==> config.mk <==
export PLATFORM = ihp-sg13g2
export DESIGN_NAME = vga_timing_controller_flat
export DESIGN_NICKNAME = d
export VERILOG_FILES = /design/src/rtl/vga_timing_controller_if.sv /design/src/rtl/vga_timing_controller.sv /design/src/flat_wrapper.sv
export SDC_FILE = /design/constraint.sdc
export NUM_CORES = 1
export LEC_CHECK = 0
export BUFFER_PORTS_ARGS = -buffer_cell sg13g2_buf_2
export CORE_MARGIN = 25
export CORE_UTILIZATION = 50
export DETAILED_ROUTE_END_ITERATION = 6
export PLACE_DENSITY_LB_ADDON = 0.08
export SYNTH_ARGS = -nofsm -noshare
export SYNTH_HDL_FRONTEND = slang
export SYNTH_SLANG_ARGS = --single-unit
==> constraint.sdc <==
create_clock -name clk -period 1.3 [get_ports clk]
set_input_delay 0.325 -clock clk [delete_from_list [all_inputs] [get_ports clk]]
set_output_delay 0.325 -clock clk [all_outputs]
set_load 0.01 [all_outputs]
==> src/rtl/vga_timing_controller_if.sv <==
// Video timing bundle: scan position, sync/blank strobes and the buffer-swap handshake.
// master = timing generator, slave = pixel pipeline / frame-buffer manager.
interface vga_timing_controller_if;
    logic        swap_req;
    logic [10:0] hcount;
    logic [9:0]  vcount;
    logic        hsync;
    logic        vsync;
    logic        at_display_area;
    logic        pix_tick;
    logic        frame_start;
    logic        swap_ack;
    logic        buf_sel;

    modport master (
        input  swap_req,
        output hcount, vcount, hsync, vsync, at_display_area,
        output pix_tick, frame_start, swap_ack, buf_sel
    );

    modport slave (
        output swap_req,
        input  hcount, vcount, hsync, vsync, at_display_area,
        input  pix_tick, frame_start, swap_ack, buf_sel
    );
endinterface

==> src/rtl/vga_timing_controller.sv <==
// VGA raster timing with pixel-clock divider and vblank-synchronised double-buffer swap.
// Latency: all outputs registered, zero skew between position and strobes; no backpressure (free-running).
module vga_timing_controller #(
    parameter int unsigned CLK_DIV  = 4,
    parameter int unsigned H_ACTIVE = 640,
    parameter int unsigned H_FP     = 16,
    parameter int unsigned H_SYNC   = 96,
    parameter int unsigned H_BP     = 48,
    parameter int unsigned V_ACTIVE = 480,
    parameter int unsigned V_FP     = 10,
    parameter int unsigned V_SYNC   = 2,
    parameter int unsigned V_BP     = 33
) (
    input  logic                            clk,
    input  logic                            reset,
    vga_timing_controller_if.master         vga
);

    localparam int unsigned H_TOTAL = H_ACTIVE + H_FP + H_SYNC + H_BP;
    localparam int unsigned V_TOTAL = V_ACTIVE + V_FP + V_SYNC + V_BP;
    localparam int unsigned DIV_W   = (CLK_DIV > 1) ? $clog2(CLK_DIV) : 1;

    localparam logic [DIV_W-1:0] DIV_LAST = DIV_W'(CLK_DIV - 1);
    localparam logic [10:0]      H_LAST   = 11'(H_TOTAL - 1);
    localparam logic [10:0]      H_ACT    = 11'(H_ACTIVE);
    localparam logic [10:0]      HS_BEG   = 11'(H_ACTIVE + H_FP);
    localparam logic [10:0]      HS_END   = 11'(H_ACTIVE + H_FP + H_SYNC);
    localparam logic [9:0]       V_LAST   = 10'(V_TOTAL - 1);
    localparam logic [9:0]       V_ACT    = 10'(V_ACTIVE);
    localparam logic [9:0]       V_PRE_BL = 10'(V_ACTIVE - 1);
    localparam logic [9:0]       VS_BEG   = 10'(V_ACTIVE + V_FP);
    localparam logic [9:0]       VS_END   = 10'(V_ACTIVE + V_FP + V_SYNC);

    typedef enum logic {
        IDLE,
        PENDING
    } swap_state_t;

    // running is low for the one edge after reset so that (0,0) with div_cnt 0
    // is presented for a full pixel period once reset is released.
    logic             running;
    logic [DIV_W-1:0] div_cnt;
    logic [DIV_W-1:0] div_nxt;
    logic [10:0]      h_q;
    logic [10:0]      h_nxt;
    logic [9:0]       v_q;
    logic [9:0]       v_nxt;
    logic             tick;
    logic             h_wrap;
    logic             vblank_edge;

    logic             hsync_q;
    logic             vsync_q;
    logic             disp_q;
    logic             tick_q;
    logic             fs_q;

    swap_state_t      swap_state;
    logic             ack_q;
    logic             buf_q;

    always_comb begin
        tick        = running && (div_cnt == DIV_LAST);
        h_wrap      = tick && (h_q == H_LAST);
        vblank_edge = h_wrap && (v_q == V_PRE_BL);

        div_nxt = div_cnt;
        h_nxt   = h_q;
        v_nxt   = v_q;
        if (running) begin
            div_nxt = tick ? '0 : div_cnt + DIV_W'(1);
        end
        if (tick) begin
            h_nxt = h_wrap ? '0 : h_q + 11'd1;
        end
        if (h_wrap) begin
            v_nxt = (v_q == V_LAST) ? '0 : v_q + 10'd1;
        end
    end

    // Strobes are derived from the next position so they land on the same edge as the counters.
    always_ff @(posedge clk) begin
        if (reset) begin
            running <= 1'b0;
            div_cnt <= '0;
            h_q     <= '0;
            v_q     <= '0;
            hsync_q <= 1'b1;
            vsync_q <= 1'b1;
            disp_q  <= 1'b0;
            tick_q  <= 1'b0;
            fs_q    <= 1'b0;
        end else begin
            running <= 1'b1;
            div_cnt <= div_nxt;
            h_q     <= h_nxt;
            v_q     <= v_nxt;
            hsync_q <= !((h_nxt >= HS_BEG) && (h_nxt < HS_END));
            vsync_q <= !((v_nxt >= VS_BEG) && (v_nxt < VS_END));
            disp_q  <= (h_nxt < H_ACT) && (v_nxt < V_ACT);
            tick_q  <= (div_nxt == DIV_LAST);
            fs_q    <= (div_nxt == DIV_LAST) && (h_nxt == '0) && (v_nxt == '0);
        end
    end

    // A request arriving on the applying edge re-arms PENDING for the following frame.
    always_ff @(posedge clk) begin
        if (reset) begin
            swap_state <= IDLE;
            ack_q      <= 1'b0;
            buf_q      <= 1'b0;
        end else begin
            ack_q <= 1'b0;
            case (swap_state)
                IDLE: begin
                    if (vga.swap_req) begin
                        swap_state <= PENDING;
                    end
                end
                PENDING: begin
                    if (vblank_edge) begin
                        ack_q      <= 1'b1;
                        buf_q      <= ~buf_q;
                        swap_state <= vga.swap_req ? PENDING : IDLE;
                    end
                end
                default: swap_state <= IDLE;
            endcase
        end
    end

    assign vga.hcount          = h_q;
    assign vga.vcount          = v_q;
    assign vga.hsync           = hsync_q;
    assign vga.vsync           = vsync_q;
    assign vga.at_display_area = disp_q;
    assign vga.pix_tick        = tick_q;
    assign vga.frame_start     = fs_q;
    assign vga.swap_ack        = ack_q;
    assign vga.buf_sel         = buf_q;

endmodule

==> src/flat_wrapper.sv <==
// flat-port wrapper written by rule: the top's interface ports become plain ports
module vga_timing_controller_flat 
#(
    parameter int unsigned CLK_DIV  = 4,
    parameter int unsigned H_ACTIVE = 640,
    parameter int unsigned H_FP     = 16,
    parameter int unsigned H_SYNC   = 96,
    parameter int unsigned H_BP     = 48,
    parameter int unsigned V_ACTIVE = 480,
    parameter int unsigned V_FP     = 10,
    parameter int unsigned V_SYNC   = 2,
    parameter int unsigned V_BP     = 33
)
  (clk, reset, vga_swap_req, vga_hcount, vga_vcount, vga_hsync, vga_vsync, vga_at_display_area, vga_pix_tick, vga_frame_start, vga_swap_ack, vga_buf_sel);
  vga_timing_controller_if vga_i ();
  input  logic clk;
  input  logic reset;
  input wire logic [$bits(vga_i.swap_req)-1:0] vga_swap_req;
  output wire logic [$bits(vga_i.hcount)-1:0] vga_hcount;
  output wire logic [$bits(vga_i.vcount)-1:0] vga_vcount;
  output wire logic [$bits(vga_i.hsync)-1:0] vga_hsync;
  output wire logic [$bits(vga_i.vsync)-1:0] vga_vsync;
  output wire logic [$bits(vga_i.at_display_area)-1:0] vga_at_display_area;
  output wire logic [$bits(vga_i.pix_tick)-1:0] vga_pix_tick;
  output wire logic [$bits(vga_i.frame_start)-1:0] vga_frame_start;
  output wire logic [$bits(vga_i.swap_ack)-1:0] vga_swap_ack;
  output wire logic [$bits(vga_i.buf_sel)-1:0] vga_buf_sel;
  assign vga_i.swap_req = vga_swap_req;
  assign vga_hcount = vga_i.hcount;
  assign vga_vcount = vga_i.vcount;
  assign vga_hsync = vga_i.hsync;
  assign vga_vsync = vga_i.vsync;
  assign vga_at_display_area = vga_i.at_display_area;
  assign vga_pix_tick = vga_i.pix_tick;
  assign vga_frame_start = vga_i.frame_start;
  assign vga_swap_ack = vga_i.swap_ack;
  assign vga_buf_sel = vga_i.buf_sel;
  vga_timing_controller #(.CLK_DIV(CLK_DIV), .H_ACTIVE(H_ACTIVE), .H_FP(H_FP), .H_SYNC(H_SYNC), .H_BP(H_BP), .V_ACTIVE(V_ACTIVE), .V_FP(V_FP), .V_SYNC(V_SYNC), .V_BP(V_BP)) u_core (.clk(clk), .reset(reset), .vga(vga_i));
endmodule
# ---- Word-level counts from Yosys, hierarchy flattened
# Cells that the tools add are included.
dict set report word_totals {
  ff_bits 32
  input_bits 3
  output_inout_bits 28
  elab_cells 53
}
dict set report op_classes {
  add_sub_neg 3
  order_cmp 6
  n_eq_ne 5
  muxes 11
  bitwise_logic 2
  reduce_logical 14
}
# op n
set ops {}
lappend ops {{11-bit by 10-bit less-than comparator with 1-bit output, second input constant} 2}
lappend ops {{11-bit 2-to-1 mux} 2}
lappend ops {{10-bit by 9-bit less-than comparator with 1-bit output, second input constant} 2}
lappend ops {{10-bit 2-to-1 mux} 2}
lappend ops {{11-bit by 1-bit adder with 11-bit output, second input constant} 1}
lappend ops {{11-bit by 10-bit equality test with 1-bit output, second input constant} 1}
lappend ops {{11-bit by 10-bit greater-or-equal comparator with 1-bit output, second input constant} 1}
lappend ops {{11-bit zero test} 1}
lappend ops {{10-bit by 1-bit adder with 10-bit output, second input constant} 1}
lappend ops {{10-bit equality test, second input constant} 1}
lappend ops {{10-bit by 9-bit equality test with 1-bit output, second input constant} 1}
lappend ops {{10-bit by 9-bit greater-or-equal comparator with 1-bit output, second input constant} 1}
lappend ops {{10-bit zero test} 1}
lappend ops {{1-bit logical AND} 8}
lappend ops {{2-bit equality test, second input constant} 2}
lappend ops {{1-bit 2-to-1 mux} 4}
lappend ops {{2-bit 2-to-1 mux} 2}
lappend ops {{2-bit by 1-bit adder with 2-bit output, second input constant} 1}
lappend ops {{1-bit zero test} 2}
lappend ops {{1-bit inverter} 2}
lappend ops {{1-bit one-hot mux with 2 select lines} 1}
lappend ops {{2-bit AND reduction} 1}
lappend ops {{2-bit OR reduction} 1}

# ---- Logic depth before layout (Yosys ltp)
# Gate-level depths: netlist (run 1).
dict set report logic_depth {
  ltp_word 8
  ltp_mapped 7
  depth_no_buf 6
}

# ---- Least setup slack after synthesis (run 1)
# Ideal clock, no wire load.
dict set report synth_path {
  path_type {register to register}
  from {register u_core.h_q[0], in the netlist u_core.vga.hcount[0]}
  to {register u_core.disp_q, in the netlist u_core.vga.at_display_area}
  setup_time_ns 0.120
  arrival_time_ns 1.222
  slack_ns -0.042
  path_stages_with_launch 8
  path_buffers 1
  period_less_slack_ns 1.342
  cell_sequence {dfrbpq_1 > and4_1 > buf_1 > nand2_2 > nor3_2 > nand2_1 > mux2_1 > and4_1}
}
dict set report synth_via {
  elab_chain_cells 6
}
# element line
set synth_lines {}
lappend synth_lines {{start, declared} vga_timing_controller.sv:44} ;# logic [10:0] h_q;
lappend synth_lines {{start signal, assigned} vga_timing_controller.sv:96} ;# h_q <= h_nxt;
lappend synth_lines {{branches (longest 5 deep; another with 11-bit by 1-bit adder with 11-bit output)} n/a}
lappend synth_lines {{1-bit logical AND (*)} vga_timing_controller.sv:100} ;# disp_q <= (h_nxt < H_ACT) && (v_nxt < V_ACT);
lappend synth_lines {{end signal, assigned} vga_timing_controller.sv:100}
lappend synth_lines {{end, declared} vga_timing_controller.sv:54} ;# logic disp_q;
# Every way passes the cells marked *.
# A chain may end at the register's enable or synchronous reset.

# ---- Worst setup path in the final report (run 1)
dict set report layout_path {
  from {register u_core.h_q[3], in the netlist u_core.vga.hcount[3]}
  to {register u_core.fs_q, in the netlist u_core.vga.frame_start}
}
dict set report layout_via {
  elab_chain_cells 7
}
# element line
set layout_lines {}
lappend layout_lines {{branches (longest 6 deep; another with 11-bit by 1-bit adder with 11-bit output)} n/a}
lappend layout_lines {{1-bit logical AND (*)} vga_timing_controller.sv:102} ;# fs_q <= (div_nxt == DIV_LAST) && (h_nxt == '0) && (v_nxt == '0);
lappend layout_lines {{end signal, assigned} vga_timing_controller.sv:102}
lappend layout_lines {{end, declared} vga_timing_controller.sv:56} ;# logic fs_q;
# Marks and branches as above.

==> impl_metrics.py, run 1 <==
metrics = {
    "status": {
        "status": "complete, no violations",
    },
    "synthesis": {
        "ys_ff_latch": 32,
        "syn-cell-area_sq_um": 3080,
        "synth_seq_area_share": 0.509,
        "ys_warn_count": 1,
        "syn_area_per_cell_sq_um": 16.6,
        "synth-main-ff-cell": "dfrbpq_1",
        "syn_inst": 186,
        "ys_types": 28,
    },
    "setup_path": {
        "end_kind": "register",
        "slowest_stage": "nand4_1",
        "cp_max_fo": 8,
        "crit_arrival_ns": 1.37,
        "critical_path_required_ns": 1.38,
        "start_kind": "register",
        "max_stage_delay_ns": 0.21,
        "crit_type": "register to register",
        "crit_chain": "nand4_1 -> nor2_1 -> buf_2 -> nand2_2 -> buf_1 -> o21ai_1 -> a21oi_1 -> nor4_1",
    },
    "drt": {
        "wirelength_mm": 6.39,
        "antenna_left": 0,
        "via_per_inst": 5.44,
        "vias": 1627,
        "drc_errors": 0,
        "drt-wirelength-per-cell_um": 21.4,
        "dr.first_iter.drc_count": 165,
        "dr.pass1.iters": 4,
    },
    "floorplanning": {
        "core_sq_um": 5880,
        "fp.dieW_um": 129,
        "io_pins": 31,
        "dieArea_sq_um": 16500,
        "die_h_um": 129,
        "rows": 20,
        "tap_cells": 0,
        "start_util": 0.524,
    },
    "final_layout": {
        "layout.nets": 297,
        "nFillCells": 316,
        "final_cell_area_sq_um": 4110,
        "area_delta_synth_final_pct": 33.2,
        "antennaDiodeCount": 0,
        "multi_input_area_sq_um": 1480,
        "drive_above_1_share": 0.207,
        "register_area_sq_um": 1580,
    },
    "grt": {
        "grt_use_metal3": 0.0861,
        "use_metal4": 0.000865,
        "gr-max-usage-layer": "Metal2",
        "metal2_usage": 0.145,
        "grt_max_degree": 9,
        "antenna_found_initial": 0,
        "grt.overflow.total": 0,
        "grt_pass1_vias": 1657,
        "grt_pass1_wl_mm": 10.1,
        "track_usage": 0.0562,
    },
    "cts": {
        "h-tree-depth": 3,
        "cts_made_buffers": 9,
        "hold_buffers": 0,
        "root_buffer": "buf_4",
        "clkSinkCount": 32,
        "clockBufferDepth": 2,
        "clock_latency_ns": 0.22,
        "cts_tree": "built",
        "clkSlewWorstSetupHoldPaths_ns": 0.04,
    },
    "pwr": {
        "p_leak_nw": 126,
        "p_total_mw": 1.94,
        "irDropWorstVdd_mv": 5.14,
        "pwr_density_cell_nw_per_um2": 471,
    },
    "timing": {
        "drv_fanout": 0,
        "rsz0062_at_grt": "yes",
        "finClkSkew_ns": 0.00617,
        "layout_min_cycle_time_ns": 1.29,
        "whs_ns": 0.284,
        "hold_viol_final": 0,
        "period_share": 0.994,
        "tns_ns": 0,
        "worst-slew-pin-transition_ns": 0.225,
        "max_freq_ghz": 0.774,
        "slew_viol_final": 0,
        "setup_viol": 0,
        "slew_headroom": 0.910,
    },
    "placement": {
        "gp_congestion": 0.507,
        "port_buffers": 30,
        "post_dp_cell_area_sq_um": 3800,
        "dp_hpwl_mm": 4.99,
    },
    "job": {
        "max_cap_violations": 0,
    },
    "min_path": {
        "min-delay-path-class": "primary input to register",
    },
}
sequential cells by signal, summed over array words and instances, names as in the netlist:
| register | flops |
|---|---|
| u_core.swap_state | 1 |
| u_core.vga.at_display_area | 1 |
| u_core.vga.swap_ack | 1 |
| u_core.vga.hsync | 1 |
| u_core.running | 1 |
| u_core.vga.frame_start | 1 |
| u_core.vga.pix_tick | 1 |
| u_core.vga.buf_sel | 1 |
| u_core.vga.hcount | 11 |
| u_core.vga.vsync | 1 |
| u_core.vga.vcount | 10 |
| u_core.div_cnt | 2 |
through the flow:
step	cells	util	worst slack (ns)
floorplan	217	-	0.00137
global placement	273	0.646	-0.0259
detailed placement	273	0.646	-0.0393
CTS	292	0.682	-0.00401
global route	299	0.698	-0.0884
finish	299	0.698	0.00725
metal layers:
layer / routed length (um) / vias up
Metal5: 0 / -
Metal2: 3480 / 724
Metal3: 2710 / 42
Metal4: 195 / 0
Metal1: - / 861
critical path, delay by kind of cell (launching register included):
kind | cells | cell delay [ns]
flip-flops | 1 | 0.20
AO/OA/AOI/OAI | 2 | 0.18
AND/OR/NAND/NOR | 4 | 0.50
buffers and inverters | 2 | 0.28
final timing paths:
check	from	endpoint	slack, ns	cells after the start
worst min register to register	u_core.swap_state$_SDFF_PP0_	u_core.swap_state$_SDFF_PP0_	0.33	2
worst max register to register	u_core.vga.hcount[3]$_SDFF_PP0_	u_core.vga.frame_start$_SDFF_PP0_	0.007	8
worst max-delay path	u_core.vga.hcount[3]$_SDFF_PP0_	u_core.vga.frame_start$_SDFF_PP0_	0.007	8
worst min-delay path	vga_swap_req	u_core.swap_state$_SDFF_PP0_	0.28	3
cells by family after synthesis:
| family | share of synthesized area |
|---|---|
| and+or+nand+nor | 0.298 |
| DFF | 0.509 |
| AOI/OAI and AO/OA | 0.0800 |
| xor gates and xnor gates | 0.0800 |
| buffers and inverters | 0.0253 |
| muxes | 0.00589 |
| other | 0.00235 |
Yosys cell counts (5+ instances only):
cell | number | area share
dfrbpq_1 | 32 | 0.51
nor2_1 | 31 | 0.073
nand3_1 | 13 | 0.038
xor2_1 | 13 | 0.061
a21oi_1 | 11 | 0.032
nand2_1 | 9 | 0.021
and2_1 | 8 | 0.024
nand4_1 | 8 | 0.028
o21ai_1 | 8 | 0.024
buf_1 | 7 | 0.016
nor4_1 | 6 | 0.021
and4_1 | 5 | 0.024
inv_1 | 5 | 0.0088
power by group:
group | switching, mW | internal [mW]
clock network | 0.238 | 0.313
logic | 0.0275 | 0.0115
registers | 0.00773 | 1.34
total | 0.273 | 1.66
cell type report:
type,count,share of cell area
clock buffers,16,0.0442
inverters,5,0.00663
multi-input cells,141,0.360
flip-flops and latches,32,0.385
tie cells,32,0.0566
repair buffers,73,0.148
cell usage in the layout (no fill, tap or decap), types with 4 or more instances in the layout:
cell type and count:
nor2_1 30, nand3_1 13, o21ai_1 8, and4_1 4, nand4_1 8, inv_1 5, nor4_2 4, dfrbpq_2 8
xor2_1 13, buf_4 9, nand2_1 8, a21oi_1 10, tiehi 32, buf_1 46, xnor2_1 4, dfrbpq_1 24
buf_2 33, and2_1 8
repair_timing:
item / in CTS / in global routing
setup buffers: 3 / 7
gates resized for setup: 2 / 10
endpoints found under the setup margin: 2 / 13
pin swaps: 5 / 6
(Power assumes the default switching activity.)
==> run 2: changes to the inputs <==
CAP_MARGIN = 20   (was not set)
MAX_ROUTING_LAYER = Metal4   (was not set)
clock period = 1.1 ns   (was 1.3 ns; I/O delays follow)
==> run 2 against run 1 <==
Net effect:
- combinational power rose by 37%
- setup slack got worse by 0.16 ns
- worst hold slack worse by 0.072 ns
- the run now ends with negative setup slack unresolved
- final cell count rose by 10%
- routed wire length rose by 1.3%
==> impl_metrics.py, run 2 (same netlist as run 1, synthesis figures left out) <==
metrics = {
    "setup_path": {
        "critical_path_required_ns": 1.21,
        "end_kind": "register",
        "start_kind": "register",
        "crit_type": "register to register",
        "crit_arrival_ns": 1.36,
        "cp_max_fo": 4,
    },
    "timing": {
        "fin_ws_ns": -0.154,
        "slew_viol_final": 0,
        "finClkSkew_ns": 0.00320,
        "layout_min_cycle_time_ns": 1.25,
        "slew_headroom": 0.929,
        "worst-slew-pin-transition_ns": 0.179,
        "max_freq_ghz": 0.797,
        "period_share": 1.14,
        "drv_fanout": 0,
        "hold_viol_final": 0,
        "setup_viol": 16,
        "rsz0062_at_grt": "yes",
    },
    "final_layout": {
        "largest_reg_flops": 11,
        "final_util": 0.755,
        "drive_above_1_share": 0.252,
        "register_area_sq_um": 1580,
        "stdcell_count": 330,
        "area_delta_synth_final_pct": 43.9,
        "multi_input_area_sq_um": 1520,
        "layout.nets": 328,
        "final_common_cell": "buf_1",
        "final_cell_mix": "buf_1, buf_2, tiehi, nor2_1, dfrbpq_1",
        "nFillCells": 280,
        "antennaDiodeCount": 0,
    },
    "drt": {
        "via_per_inst": 5.13,
        "antenna_left": 0,
        "drt-wirelength-per-cell_um": 19.6,
        "wirelength_mm": 6.47,
        "routed.top_layer": "Metal4",
        "metal3_length_mm": 2.78,
        "dr.first_iter.drc_count": 88,
        "vias": 1692,
        "wl_metal2_mm": 3.54,
        "drc_errors": 0,
        "wl_metal4_um": 148,
        "dr.pass1.iters": 4,
    },
    "pwr": {
        "p_leak_nw": 114,
        "irDropWorstVdd_mv": 10.1,
        "pwr_density_cell_nw_per_um2": 518,
    },
    "cts": {
        "clockBufferDepth": 2,
        "clkSlewWorstSetupHoldPaths_ns": 0.04,
        "hold_buffers": 0,
        "cts_made_buffers": 9,
        "root_buffer": "buf_4",
        "clkSinkCount": 32,
        "cts_tree": "built",
        "clock_latency_ns": 0.22,
        "h-tree-depth": 3,
    },
    "floorplanning": {
        "die_h_um": 129,
        "rows": 20,
        "tap_cells": 0,
        "io_pins": 31,
        "dieArea_sq_um": 16500,
        "start_util": 0.524,
        "core_sq_um": 5880,
        "fp.dieW_um": 129,
    },
    "job": {
        "max_cap_violations": 0,
    },
    "grt": {
        "grt_pass1_wl_mm": 10.1,
        "track_usage": 0.0785,
        "grt.overflow.total": 0,
        "grt_pass1_vias": 1701,
        "grt_max_degree": 9,
        "antenna_found_initial": 0,
    },
    "placement": {
        "dp_slack_ns": -0.166,
        "dp_cells": 305,
        "gp_congestion": 0.619,
        "port_buffers": 30,
        "dp_hpwl_mm": 4.95,
    },
    "status": {
        "violations": "negative setup slack",
        "status": "complete, but fails checks",
    },
    "min_path": {
        "min-delay-path-class": "primary input to register",
    },
}
[run 2: cell count changes in the layout (fill, tap and decap cells not counted), sizes merged]
cell	change
buf	+31
[run 2: layout make-up]
class                           count  share of cell area
Tie cell                           32              0.0524
Sequential cell                    32               0.357
Inverter                            5             0.00613
Multi-Input combinational cell    141               0.342
Clock buffer                       16              0.0409
Timing Repair Buffer              104               0.202
[run 2: timing repair]
action	CTS	global route
endpoints found under the hold margin	0	0
setup buffers	6	3
pin swaps	8	10
resized for setup	11	16
setup endpoints to repair	17	20
[run 2: worst paths after layout]
path	endpoint	from	slack, ns	cells after the start
setup / recovery	u_core.vga.at_display_area$_SDFF_PP0_	u_core.vga.hcount[7]$_SDFF_PP0_	-0.15	7
hold / removal	u_core.swap_state$_SDFF_PP0_	vga_swap_req	0.21	3
setup reg to reg	u_core.vga.at_display_area$_SDFF_PP0_	u_core.vga.hcount[7]$_SDFF_PP0_	-0.15	7
hold reg to reg	u_core.swap_state$_SDFF_PP0_	u_core.swap_state$_SDFF_PP0_	0.31	2
[run 2: power breakdown]
part	internal (mW)	switching (mW)	total (mW)
sequential	1.58	0.00534	1.58
clock	0.370	0.289	0.659
combinational	0.0168	0.0366	0.0534
total	1.97	0.331	2.30
[run 2: stage by stage]
step | TNS [ns] | hold slack (ns) | area [sq um] | total power [mW]
2_1_floorplan | -1.09 | 0.282 | 3320 | 1.63
3_3_place_gp | -0.945 | 0.294 | 4050 | 1.65
3_5_place_dp | -1.13 | 0.306 | 4050 | 1.65
4_1_cts | -1.09 | 0.207 | 4330 | 2.30
5_1_grt | -2.63 | 0.200 | 4440 | 2.37
6_report | -1.32 | 0.211 | 4440 | 2.30
[run 2: worst max-delay path: stages, from the launching register on]
cell and delay [ns]:
dfrbpq_2 0.19, nor4_2 0.15, buf_1 0.11, and3_2 0.16, nand2_2 0.08, o21ai_1 0.14, mux2_1 0.16, and4_1 0.14
[run 2: routing by layer]
metal   global-route usage  up-vias
Metal5                   -        -
Metal4                   0        0
Metal3              0.0854       30
Metal2               0.148      737
Metal1                   -      925
==> run 3: changes to the inputs <==
==> constraint.sdc (replaced) <==
create_clock -name clk -period 1.1 [get_ports clk]
set_input_delay 0.055 -clock clk [delete_from_list [all_inputs] [get_ports clk]]
set_output_delay 0.055 -clock clk [all_outputs]
set_load 0.01 [all_outputs]
==> run 3 against run 2 <==
Net effect:
- setup slack worse by 0.0032 ns
- total power is 0.33% higher
- first-iteration DRC count is 68% higher
- critical endpoint unchanged
- the flow still finishes with violations (negative setup slack)
- global-route usage is 0.40 points higher
- final area is 1.3% higher
- sequential share of layout area is 0.50 points lower
==> impl_metrics.py, run 3 (same netlist as run 1, synthesis figures left out) <==
metrics = {
    "timing": {
        "finClkSkew_ns": 0.00618,
        "fin_ws_ns": -0.157,
        "period_share": 1.14,
        "layout_min_cycle_time_ns": 1.26,
        "slew_viol_final": 0,
        "slew_headroom": 0.928,
        "max_freq_ghz": 0.795,
        "drv_fanout": 0,
        "tns_ns": -1.42,
        "worst-slew-pin-transition_ns": 0.179,
        "rsz0062_at_grt": "yes",
        "setup_viol": 17,
        "hold_viol_final": 0,
    },
    "cts": {
        "cts_tree": "built",
        "clockBufferDepth": 2,
        "cts_made_buffers": 9,
        "h-tree-depth": 3,
        "clkSlewWorstSetupHoldPaths_ns": 0.04,
        "root_buffer": "buf_4",
        "clkSinkCount": 32,
        "clock_latency_ns": 0.22,
    },
    "setup_path": {
        "crit_arrival_ns": 1.36,
        "max_stage_delay_ns": 0.20,
        "critical_path_required_ns": 1.21,
        "crit_type": "register to register",
        "crit_buf_inv": 1,
        "end_kind": "register",
        "cp_max_fo": 4,
        "slowest_stage": "dfrbpq_2",
        "cp_top_family": "simple AND/OR/NAND/NOR gates",
        "start_kind": "register",
        "crit_chain": "nor4_2 -> buf_2 -> and3_2 -> nand2_2 -> o21ai_1 -> mux2_1 -> and4_1",
    },
    "drt": {
        "dr.first_iter.drc_count": 148,
        "wl_metal2_mm": 3.57,
        "vias": 1749,
        "via_per_inst": 5.16,
        "metal3_length_mm": 2.77,
        "wl_metal4_um": 340,
        "drc_errors": 0,
        "drt-wirelength-per-cell_um": 19.7,
        "routed.top_layer": "Metal4",
        "wirelength_mm": 6.69,
        "antenna_left": 0,
        "dr.pass1.iters": 4,
    },
    "pwr": {
        "p_clk_frac": 0.288,
        "p_comb_frac": 0.024,
        "pwr_density_cell_nw_per_um2": 513,
        "p_total_mw": 2.30,
        "p_sw_mw": 0.338,
        "power_frac_seq": 0.687,
        "p_sw_frac": 0.147,
        "irDropWorstVdd_mv": 5.73,
        "p_leak_nw": 110,
        "p_int_mw": 1.97,
    },
    "placement": {
        "dp_hpwl_mm": 5.02,
        "post_dp_cell_area_sq_um": 4060,
        "dp_cells": 308,
        "gp_congestion": 0.613,
        "port_buffers": 30,
    },
    "final_layout": {
        "drive_above_1_share": 0.242,
        "area_delta_synth_final_pct": 45.8,
        "final_util": 0.765,
        "final_common_cell": "buf_1",
        "layout.nets": 337,
        "largest_reg_flops": 11,
        "nFillCells": 273,
        "final_cell_mix": "buf_1, buf_2, tiehi, nor2_1, dfrbpq_1",
        "stdcell_count": 339,
        "final_cell_area_sq_um": 4490,
        "antennaDiodeCount": 0,
    },
    "floorplanning": {
        "rows": 20,
        "tap_cells": 0,
        "start_util": 0.524,
        "io_pins": 31,
        "dieArea_sq_um": 16500,
        "fp.dieW_um": 129,
        "core_sq_um": 5880,
        "die_h_um": 129,
    },
    "grt": {
        "grt_max_degree": 9,
        "grt_pass1_vias": 1733,
        "grt_pass1_wl_mm": 10.6,
        "antenna_found_initial": 0,
        "track_usage": 0.0825,
        "grt.overflow.total": 0,
    },
    "status": {
        "status": "complete, but fails checks",
        "violations": "negative setup slack",
    },
    "job": {
        "max_cap_violations": 0,
    },
    "min_path": {
        "min-delay-path-class": "primary input to register",
    },
}
run 3: stage by stage:
stage | setup WS (ns) | hold WS, ns
2_1_floorplan | -0.193 | 0.150
3_3_place_gp | -0.159 | 0.216
3_5_place_dp | -0.168 | 0.228
4_1_cts | -0.134 | 0.0227
5_1_grt | -0.231 | 0.0141
6_report | -0.157 | 0.0347
run 3: final timing paths:
check | startpoint | cells after the start | to | slack [ns]
min | reset | 2 | u_core.vga.hcount[8]$_SDFF_PP0_ | 0.03
max | u_core.vga.hcount[6]$_SDFF_PP0_ | 7 | u_core.vga.at_display_area$_SDFF_PP0_ | -0.16
max reg2reg | u_core.vga.hcount[6]$_SDFF_PP0_ | 7 | u_core.vga.at_display_area$_SDFF_PP0_ | -0.16
min reg2reg | u_core.swap_state$_SDFF_PP0_ | 2 | u_core.swap_state$_SDFF_PP0_ | 0.32
run 3: cell type report:
cell class,instances,area (sq um),area share
Multi-Input combinational cell,141,1510,0.335
Tie cell,32,232,0.0517
Sequential cell,32,1580,0.352
Clock buffer,16,181,0.0404
Inverter,5,27.2,0.00606
Timing Repair Buffer,113,965,0.215
run 3: what timing repair did:
action / CTS / global route
hold buffers: 1 / 0
hold endpoints to repair: 1 / 0
pin swaps: 18 / 4
resized for setup: 15 / 13
setup buffers: 15 / 2
setup endpoints to repair: 17 / 21
run 3: worst register-to-register path: stages, from the launching register on:
cell	delay (ns)
dfrbpq_2	0.20
nor4_2	0.16
buf_2	0.12
and3_2	0.16
nand2_2	0.07
o21ai_1	0.13
mux2_1	0.16
and4_1	0.15
run 3: power by group through the flow:
| stage | combinational [mW] | sequential, mW | clock (mW) |
|---|---|---|---|
| after global placement | 0.0498 | 1.60 | 0 |
| after global routing | 0.0633 | 1.58 | 0.732 |
| after detailed placement | 0.0502 | 1.60 | 0 |
| after floorplan | 0.0295 | 1.60 | 0 |
| final | 0.0557 | 1.58 | 0.665 |
| after CTS | 0.0527 | 1.58 | 0.676 |
run 3: layer usage:
metal | global-route usage | vias to the layer above
Metal2 | 0.156 | 741
Metal5 | - | -
Metal4 | 0 | 0
Metal3 | 0.0896 | 62
Metal1 | - | 946
